==> src/rtl/alu_pkg.sv <==
// Shared control-code encodings and FSM state type for the ALU execution unit.
package alu_pkg;

    localparam logic [3:0] ALU_AND  = 4'b0000;
    localparam logic [3:0] ALU_OR   = 4'b0001;
    localparam logic [3:0] ALU_ADD  = 4'b0010;
    localparam logic [3:0] ALU_NOP  = 4'b0100;
    localparam logic [3:0] ALU_SUB  = 4'b0110;
    localparam logic [3:0] ALU_MULT = 4'b1000;
    localparam logic [3:0] ALU_DIV  = 4'b1001;
    localparam logic [3:0] ALU_XOR  = 4'b1010;
    localparam logic [3:0] ALU_SLL  = 4'b1100;
    localparam logic [3:0] ALU_SRL  = 4'b1101;

    typedef enum logic [1:0] {
        IDLE = 2'd0,
        ITER = 2'd1,
        FIX  = 2'd2
    } alu_state_e;

endpackage

==> src/rtl/alu_muldiv_iter.sv <==
// Iterative signed multiply / restoring divide engine: one step per cycle over
// operand magnitudes, WIDTH steps total, with sign correction on the outputs.
module alu_muldiv_iter
    import alu_pkg::*;
#(
    parameter int WIDTH = 32
) (
    input  logic             clk,
    input  logic             reset,
    input  logic             go,
    input  logic             is_div,
    input  logic [WIDTH-1:0] a,
    input  logic [WIDTH-1:0] b,
    output logic [WIDTH-1:0] hi,
    output logic [WIDTH-1:0] lo,
    output logic             finish
);

    localparam int CW = $clog2(WIDTH);

    logic             running;
    logic             div_q;
    logic             neg_res;
    logic             neg_rem;
    logic [WIDTH-1:0] mag_b;
    logic [WIDTH-1:0] acc;
    logic [WIDTH-1:0] q;
    logic [CW-1:0]    cnt;

    logic [WIDTH-1:0]   acc_d;
    logic [WIDTH-1:0]   q_d;
    logic [WIDTH:0]     sum;
    logic [WIDTH:0]     shifted;
    logic [WIDTH:0]     diff;
    logic [2*WIDTH-1:0] prod;
    logic [2*WIDTH-1:0] prod_fix;

    assign finish = running && (cnt == CW'(WIDTH - 1));

    // {acc, q} is one double-width register: product for mult, remainder:quotient for div.
    // NOTE: every signal assigned in this block gets a default first, so no latch is inferred.
    always_comb begin
        acc_d   = acc;
        q_d     = q;
        sum     = '0;
        shifted = '0;
        diff    = '0;
        if (div_q) begin
            shifted = {acc, q[WIDTH-1]};
            diff    = shifted - {1'b0, mag_b};
            if (!diff[WIDTH]) begin
                acc_d = diff[WIDTH-1:0];
                q_d   = {q[WIDTH-2:0], 1'b1};
            end else begin
                acc_d = shifted[WIDTH-1:0];
                q_d   = {q[WIDTH-2:0], 1'b0};
            end
        end else begin
            sum   = q[0] ? ({1'b0, acc} + {1'b0, mag_b}) : {1'b0, acc};
            acc_d = sum[WIDTH:1];
            q_d   = {sum[0], q[WIDTH-1:1]};
        end
    end

    // Quotient sign is a^b; remainder sign follows the dividend.
    always_comb begin
        prod     = {acc, q};
        prod_fix = neg_res ? -prod : prod;
        if (div_q) begin
            hi = neg_rem ? -acc : acc;
            lo = neg_res ? -q : q;
        end else begin
            hi = prod_fix[2*WIDTH-1:WIDTH];
            lo = prod_fix[WIDTH-1:0];
        end
    end

    // NOTE: sequential state uses non-blocking assignments only.
    always_ff @(posedge clk or posedge reset) begin
        if (reset) begin
            running <= 1'b0;
            div_q   <= 1'b0;
            neg_res <= 1'b0;
            neg_rem <= 1'b0;
            mag_b   <= '0;
            acc     <= '0;
            q       <= '0;
            cnt     <= '0;
        end else if (go) begin
            running <= 1'b1;
            div_q   <= is_div;
            neg_res <= a[WIDTH-1] ^ b[WIDTH-1];
            neg_rem <= a[WIDTH-1];
            mag_b   <= b[WIDTH-1] ? -b : b;
            q       <= a[WIDTH-1] ? -a : a;
            acc     <= '0;
            cnt     <= '0;
        end else if (running) begin
            acc <= acc_d;
            q   <= q_d;
            cnt <= cnt + CW'(1);
            if (finish) running <= 1'b0;
        end
    end

endmodule

==> src/rtl/alu_exec.sv <==
// ALU execution unit: single-cycle datapath, IDLE/ITER/FIX sequencing for the
// iterative mult/div engine, and the registered result/HI/LO outputs.
module alu_exec
    import alu_pkg::*;
#(
    parameter int WIDTH = 32
) (
    input  logic             clk,
    input  logic             reset,
    input  logic             alu_start,
    input  logic [3:0]       alu_ctrl,
    input  logic [WIDTH-1:0] alu_a,
    input  logic [WIDTH-1:0] alu_b,
    input  logic [4:0]       alu_shamt,
    output logic             alu_busy,
    output logic             alu_done,
    output logic [WIDTH-1:0] alu_result,
    output logic             alu_zero,
    output logic [WIDTH-1:0] alu_hi,
    output logic [WIDTH-1:0] alu_lo
);

    alu_state_e state_q, state_d;

    logic             accept;
    logic             div_by_zero;
    logic             go;
    logic             md_finish;
    logic [WIDTH-1:0] md_hi;
    logic [WIDTH-1:0] md_lo;
    logic [WIDTH-1:0] sc_result;

    // Requests while busy are dropped, not queued.
    assign accept      = alu_start && (state_q == IDLE);
    assign div_by_zero = (alu_ctrl == ALU_DIV) && (alu_b == '0);
    assign go          = accept && ((alu_ctrl == ALU_MULT) ||
                                    ((alu_ctrl == ALU_DIV) && !div_by_zero));
    assign alu_busy    = (state_q != IDLE);

    always_comb begin
        sc_result = '0;
        case (alu_ctrl)
            ALU_ADD: sc_result = alu_a + alu_b;
            ALU_SUB: sc_result = alu_a - alu_b;
            ALU_AND: sc_result = alu_a & alu_b;
            ALU_OR:  sc_result = alu_a | alu_b;
            ALU_XOR: sc_result = alu_a ^ alu_b;
            ALU_SLL: sc_result = alu_b << alu_shamt;
            ALU_SRL: sc_result = alu_b >> alu_shamt;
            default: sc_result = '0;
        endcase
    end

    always_comb begin
        state_d = state_q;
        case (state_q)
            IDLE:    if (go) state_d = ITER;
            ITER:    if (md_finish) state_d = FIX;
            FIX:     state_d = IDLE;
            default: state_d = IDLE;
        endcase
    end

    always_ff @(posedge clk or posedge reset) begin
        if (reset) state_q <= IDLE;
        else       state_q <= state_d;
    end

    always_ff @(posedge clk or posedge reset) begin
        if (reset) begin
            alu_done   <= 1'b0;
            alu_result <= '0;
            alu_zero   <= 1'b1;
            alu_hi     <= '0;
            alu_lo     <= '0;
        end else begin
            alu_done <= 1'b0;
            if (state_q == FIX) begin
                alu_done   <= 1'b1;
                alu_hi     <= md_hi;
                alu_lo     <= md_lo;
                alu_result <= md_lo;
                alu_zero   <= (md_lo == '0);
            end else if (accept && !go) begin
                alu_done <= 1'b1;
                if (div_by_zero) begin
                    alu_hi     <= alu_a;
                    alu_lo     <= '1;
                    alu_result <= '1;
                    alu_zero   <= 1'b0;
                end else begin
                    alu_result <= sc_result;
                    alu_zero   <= (sc_result == '0);
                end
            end
        end
    end

    alu_muldiv_iter #(.WIDTH(WIDTH)) u_muldiv (
        .clk    (clk),
        .reset  (reset),
        .go     (go),
        .is_div (alu_ctrl == ALU_DIV),
        .a      (alu_a),
        .b      (alu_b),
        .hi     (md_hi),
        .lo     (md_lo),
        .finish (md_finish)
    );

endmodule

==> config.mk <==
export PLATFORM = asap7
export DESIGN_NAME = alu_exec
export DESIGN_NICKNAME = d
export VERILOG_FILES = /design/src/rtl/alu_pkg.sv /design/src/rtl/alu_muldiv_iter.sv /design/src/rtl/alu_exec.sv
export SDC_FILE = /design/constraint.sdc
export NUM_CORES = 1
export LEC_CHECK = 0
export ABC_AREA = 1
export BUFFER_PORTS_ARGS = -buffer_cell BUFx2_ASAP7_75t_R
export CAP_MARGIN = 25
export CORE_MARGIN = 3
export CORE_UTILIZATION = 63
export CORNER = WC
export DETAILED_ROUTE_END_ITERATION = 10
export GPL_ROUTABILITY_DRIVEN = 1
export GPL_TIMING_DRIVEN = 0
export PLACE_DENSITY = 0.86
export SLEW_MARGIN = 10
export SYNTH_ARGS = -nofsm -noshare
export SYNTH_HDL_FRONTEND = slang
export SYNTH_SLANG_ARGS = --single-unit
export TNS_END_PERCENT = 50
==> constraint.sdc <==
# times in ps, capacitances in fF
create_clock -name clk -period 1630 [get_ports clk]
set_input_delay 326 -clock clk [delete_from_list [all_inputs] [get_ports clk]]
set_output_delay 326 -clock clk [all_outputs]
set_load 10 [all_outputs]
==> results of run 1 <==
[path summary, 6_finish.rpt]
kind | depth (start not counted) | start | slack, ps | endpoint
setup / recovery | 21 | alu_ctrl[2] | 577 | alu_zero
hold / removal | 1 | alu_result[23] | 82 | alu_result[23]
setup reg to reg | 20 | u_muldiv.q[31] | 667 | u_muldiv.acc[17]
hold reg to reg | 1 | alu_result[23] | 82 | alu_result[23]
max in group asynchronous | 5 | reset | 1167 | alu_zero
min in group asynchronous | 2 | reset | 228 | u_muldiv.mag_b[12]
[worst max-delay path: stages]
cell and delay [ps]:
BUFx2 34, INVx1 35, NOR2x1 31, NAND2x1 41, BUFx3 65, BUFx2 80
BUFx3 72, OAI21x1 50, NAND3x1 43, NAND2x1 45, NAND2x2 46, NOR2x1 37
NAND2x1 28, NOR3x1 30, NOR2x1 24, AOI21x1 17, AOI21x1 35, NAND2x1 23
NOR3x1 22, NAND2x1 21, OAI21x1 19
[sequential cells by signal, summed over array words and instances (netlist names), 2 cells and up]
signal and flops:
alu_hi 32, alu_lo 32, alu_result 32, state_q 2, u_muldiv.acc 32, u_muldiv.cnt 5, u_muldiv.mag_b 32, u_muldiv.q 32
[synth_stat cells (4+ instances only)]
master / n
OA21x2: 187
BUFx6f: 5
XOR2x2: 113
AND4x1: 16
NOR3x1: 16
AO221x1: 12
OR5x1: 4
OAI22x1: 21
BUFx2: 239
XNOR2x2: 45
AND2x2: 275
NAND2x2: 18
NOR2x1: 446
AND5x1: 15
AOI21x1: 281
FAx1: 5
OAI21x1: 332
MAJx2: 12
NAND2x1: 451
AOI22x1: 23
OR3x1: 63
AO21x1: 440
BUFx3: 17
AND3x1: 103
OA211x2: 24
AOI211x1: 14
NOR2x2: 14
AO32x1: 25
INVx1: 472
OR4x1: 6
NAND3x1: 53
AO22x1: 19
INVx2: 8
DFFASRHQNx1: 205
AOI221x1: 8
OR2x2: 16
[placed cells by master, fill, tap and decap left out, types with 19 or more instances in the layout]
master and instances:
AND2x2 275, AND3x1 103, AO21x1 440, AO22x1 19, AO32x1 25, AOI21x1 281
AOI22x1 23, BUFx2 371, DFFASRHQNx1 205, INVx1 471, NAND2x1 451, NAND3x1 53
NOR2x1 446, OA211x2 24, OA21x2 187, OAI21x1 332, OAI22x1 21, OR3x1 63
TIEHIx1 205, XNOR2x2 45, XOR2x2 113
[stage by stage]
step	worst slack [ps]	util, %
global placement	-364	67.9
detailed placement	481	68.2
global route	565	68.9
finish	577	68.9
CTS	605	68.9
floorplan	60.6	-
[layer usage]
layer / vias to the layer above / GRT usage [%] / part of all wire [%]
M6: 4 / 0.133 / 0.36
M2: 20172 / 32.6 / 26
M7: - / 0.197 / 0.14
M3: 4490 / 30.9 / 45
M1: 13730 / - / -
M4: 633 / 7.56 / 21
M5: 49 / 6.36 / 6.9
[kinds of logic after synthesis]
logic type / count (synthesis) / synth area share (%)
AO/OA/AOI/OAI: 1389 / 34.4
XOR/XNOR: 159 / 5.85
adder cells (fa/ha/maj): 17 / 0.595
buffers and inverters: 746 / 9.49
flip-flops: 205 / 17.8
other: 1 / 0.0100
AND/OR/NAND/NOR: 1498 / 31.9
[cell type report]
class                      count  area [µm²]
fill                        3782         211
buffer                       264        20.1
clock inverter                 5       0.423
sequential                   205        77.7
tie                          205        8.97
tap                          241        7.03
timing repair buffer         137        11.5
inverter                     482        21.3
clock buffer                  17        4.65
multi-input combinational   3063         317
[power groups by stage]
stage / Clock (mW) / Sequential (mW) / Combinational, mW
3_3_place_gp: 0 / 0.233 / 1.05
6_report: 0.0924 / 0.230 / 1.08
3_5_place_dp: 0 / 0.232 / 1.06
2_1_floorplan: 0 / 0.224 / 0.923
5_1_grt: 0.0949 / 0.233 / 1.12
4_1_cts: 0.0914 / 0.229 / 1.07
==> qor.yml, run 1 <==
grt_use_total_pct: 15.8
area_growth_syn_to_layout_pct: 7.46
cts_hold_buf: 0
power.total_mw: 1.40
grt_pass1_wl_mm: 20.4
n_antenna_cell: 0
clk_root_buffer_cell: "BUFx8"
clock_sinks: 205
routed-wl-m4_mm: 3.00
start_util_pct: 64.1
final_area_um2: 469
wl_m3_mm: 6.54
cts_setup_buffers: 0
synthCells: 4015
fin_crit_sh_pct: 64.6
synth_seq_area_share_pct: 17.8
tightest_slew_ps: 172
ys.flop_type: "DFFASRHQNx1"
synthesis.area_um2: 436
routed_wl_mm: 14.4
crit_type: "input port to register"
cts.clk_slew.worst_paths_ps: 24
htree_num_levels: 1
dr.pass1.iters: 7
p_int_mw: 0.693
wirelength_m2_mm: 3.81
fmax_mhz: 950
dpl-instance-area_um2: 464
cts-resized-gates: 0
port-buffer-count: 131
worst_hold_slack_ps: 81.9
switching_share_pct: 50.3
drcViolationCount: 0
dieArea_um2: 1040
finalHoldViolCount: 0
ir_drop_v: 0.00214
p_sw_mw: 0.706
post_drt_via_cell_ratio: 8.46
gp_congestion: 0.722
vias: 39078
core_um2: 680
rows: 96
hp-class: "register to register"
grt_max_degree: 34
p_leak_nw: 4930
async_flop_share_pct: 100
fin_crit_ps: 1053
syn_area_per_cell_um2: 0.109
finClkSkew_ps: 10.9
grt_pass1_vias: 33596
stdcell_count: 4619
ys_ff_latch: 205
finalSetupViolCount: 0
rsz0062_at_grt: "no"
pwr-share-seq_pct: 16.4
io_pins: 175
dpl.hpwl_mm: 12.1
yosysTopAreaCell: "DFFASRHQNx1"
clk_latency_ps: 122
wl_per_cell_um: 3.12
slew_headroom_pct: 46.3
die_h_um: 32.3
finalMaxSlewViolations: 0
cap_violations: 0
grt-ovfl-total: 0
arrival_ps: 1136
dieWidth_um: 32.3
status: "finished, final reports clean"
power_density_nw_per_um2: 2990
synth_area_leaders: "DFFASRHQNx1 18%, NAND2x1 9.0%, NOR2x1 8.9%"
yosysWarnings: 1
combPwrFrac_pct: 77.0
place_inst: 4597
pwr-share-clk_pct: 6.6
numCtsBuffers: 14
ys_types: 48
cp_max_fo: 10
cts_buffer_depth: 3
cts_tree: "done"
ant_nets: 0
drt_iter0_markers: 950
nNetsFinal: 4453
worstSetupEndpointType: "register"
setup_tns_ps: 0
worstPathRequired_ps: 1713
drive_gt1_share_pct: 26.1
synth_top_area_share_pct: 17.8
startpoint_type: "input port"
Power figures use the tool's default switching activity.
==> inputs of run 2 (changes only) <==
CORE_UTILIZATION = 57   (was 63)
PLACE_DENSITY = 0.82   (was 0.86)
clock period = 910 ps   (was 1630 ps; I/O delays follow)
==> qor.yml, run 2 (synthesis gave the netlist of run 1 again) <==
cp_max_fo: 10  # unchanged
grt_pass1_vias: 33346  # -0.74%
fin_crit_ps: 904
cts_tree: "done"
grt-ovfl-total: 0  # unchanged
area_growth_syn_to_layout_pct: 7.82
die_h_um: 33.7  # +4.2%
layout_common_cells: "469 x INVx1, 451 x NAND2x1, 446 x NOR2x1"
dpl.hpwl_mm: 12.1  # -0.25%
p_int_mw: 1.26  # +81%
combPwrFrac_pct: 76.9  # about the same
grt_pass1_wl_mm: 20.5  # +0.64%
arrival_ps: 982  # -153 ps
cts.clk_slew.worst_paths_ps: 28  # +4 ps
finalSetupViolCount: 0  # unchanged
pwr-share-seq_pct: 16.3  # about the same
p_sw_mw: 1.27  # +80%
routed_wl_mm: 14.4  # +0.24%
vias: 38892  # -0.48%
finalHoldViolCount: 0  # unchanged
status: "finished, final reports clean"
io_pins: 175  # unchanged
grt_use_total_pct: 14.5  # -1.3 points
tightest_slew_ps: 212  # +40.4 ps
cap_violations: 0  # unchanged
hp-class: "input port to asynchronous set/reset pin"
slew_headroom_pct: 33.7  # -13 points
cts_buffer_depth: 3  # unchanged
gp_congestion: 0.689  # -4.5%
ir_drop_v: 0.00296  # +39%
groute.layer.m2.usage_pct: 30.2  # -2.4 points
finalMaxSlewViolations: 0  # unchanged
power.total_mw: 2.53  # +80%
pwr-share-clk_pct: 6.8  # +0.2 points
final_util_pct: 62.5  # -6.4 points
fin_crit_sh_pct: 99.3
clk_root_buffer_cell: "BUFx8"
core_um2: 752  # +11%
layout_commonest_cell: "INVx1"
dr.pass1.iters: 4  # -3
finClkSkew_ps: 11.7  # +0.816 ps
path_cells: "BUFx6f -> INVx2 -> NOR2x1 -> FAx1 -> BUFx2 -> AO21x1 -> AO21x1 -> AO21x1 -> AO21x1 -> AO21x2 -> AO21x1 -> AOI21x1 -> OAI21x1 -> AOI21x1 -> OAI21x1 -> XOR2x2 -> BUFx6f -> NAND2x1 -> AOI21x1 -> OAI21x1"
rsz0062_at_grt: "yes"
worstSetupEndpointType: "register"
switching_share_pct: 50.2  # -0.094 points
startpoint_type: "register"
numCtsBuffers: 14  # unchanged
nFillCells: 4271  # +13%
ant_nets: 0  # unchanged
power_density_nw_per_um2: 5380  # +80%
n_antenna_cell: 0  # unchanged
crit_type: "register to register"
slowest_delay_ps: 95  # +14 ps
m4_usage_pct: 6.42  # -1.1 points
grt.busiest_layer: "M2"
worstPathRequired_ps: 989  # -724 ps
drive_gt1_share_pct: 26.3  # +0.15 points
cpMostUsedCell: "AO21x1"
fmax_mhz: 1110
htree_num_levels: 1  # unchanged
drcViolationCount: 0  # unchanged
drt_iter0_markers: 789  # -17%
nNetsFinal: 4457  # +0.090%
cts_hold_buf: 0  # unchanged
port-buffer-count: 131  # unchanged
start_util_pct: 58.0  # -6.2 points
m3_usage_pct: 29.2  # -1.8 points
clk_latency_ps: 123  # about the same
grt_max_degree: 55  # +62%
post_drt_via_cell_ratio: 8.39  # -0.86%
dieWidth_um: 33.7  # +4.2%
slowest_stage: "DFFASRHQNx1"
rows: 101  # +5.2%
p_leak_nw: 4950  # +0.41%
wl_per_cell_um: 3.11  # -0.15%
clock_sinks: 205  # unchanged
dieArea_um2: 1130  # +8.5%
## run 2: power groups by stage
| stage | clock (mW) | sequential [mW] | combinational (mW) |
|---|---|---|---|
| 2_1_floorplan | 0 | 0.398 | 1.65 |
| 3_3_place_gp | 0 | 0.415 | 1.88 |
| 3_5_place_dp | 0 | 0.415 | 1.90 |
| 4_1_cts | 0.168 | 0.410 | 1.91 |
| 5_1_grt | 0.176 | 0.417 | 2.01 |
| 6_report | 0.171 | 0.413 | 1.95 |
## run 2: worst max-delay path: cells and delay by family (launching register included)
family	cells	cell delay, ps
AO/OA/AOI/OAI	12	416
buffers and inverters	4	159
flip-flops	1	95
XOR/XNOR	1	66
adder cells (fa/ha/maj)	1	63
AND/OR/NAND/NOR	2	49
## run 2: repair_timing
item,in CTS,in global routing
gates resized for setup,5,16
setup endpoints to repair,32,35
gates cloned,0,1
endpoints found under the hold margin,0,0
pin swaps,0,7
setup buffers,1,5
## run 2: metal layers
metal | wire length [µm] | vias to the layer above
M2 | 3980 | 20556
M5 | 864 | 22
M3 | 6740 | 4004
M7 | 0 | -
M1 | - | 13741
M4 | 2830 | 569
M6 | 26 | 0
## run 2: path summary, 6_finish.rpt
kind,start,endpoint,slack [ps],depth (start not counted)
hold reg to reg,alu_hi[4],alu_hi[4],82,1
min in group clk,alu_hi[4],alu_hi[4],82,1
max in group asynchronous,reset,alu_zero,609,4
hold / removal,reset,u_muldiv.mag_b[14],82,2
setup reg to reg,u_muldiv.q[31],u_muldiv.acc[17],6,20
setup / recovery,u_muldiv.q[31],u_muldiv.acc[17],6,20
## run 2: area by class of cell
cell class | count | area [µm²] | area share (%)
buffer | 263 | 20.5 | 4.36
clock buffer | 16 | 4.55 | 0.967
clock inverter | 8 | 0.991 | 0.211
inverter | 482 | 21.4 | 4.54
multi-input combinational | 3064 | 317 | 67.5
sequential | 205 | 77.7 | 16.5
tap | 253 | 7.38 | 1.57
tie | 205 | 8.97 | 1.91
timing repair buffer | 141 | 11.6 | 2.47
## run 2: stage by stage
step	worst slack [ps]	TNS (ps)	instances	hold WS [ps]	cell area, µm²
final	6.17	0	4637	82.0	470
after global routing	-6.61	-14.2	4637	76.2	470
after CTS	3.99	0	4632	77.4	470
after detailed placement	-119	-3564	4607	82.0	464
after global placement	-145	-3023	4603	82.0	462
after floorplan	26.3	0	4219	78.7	445
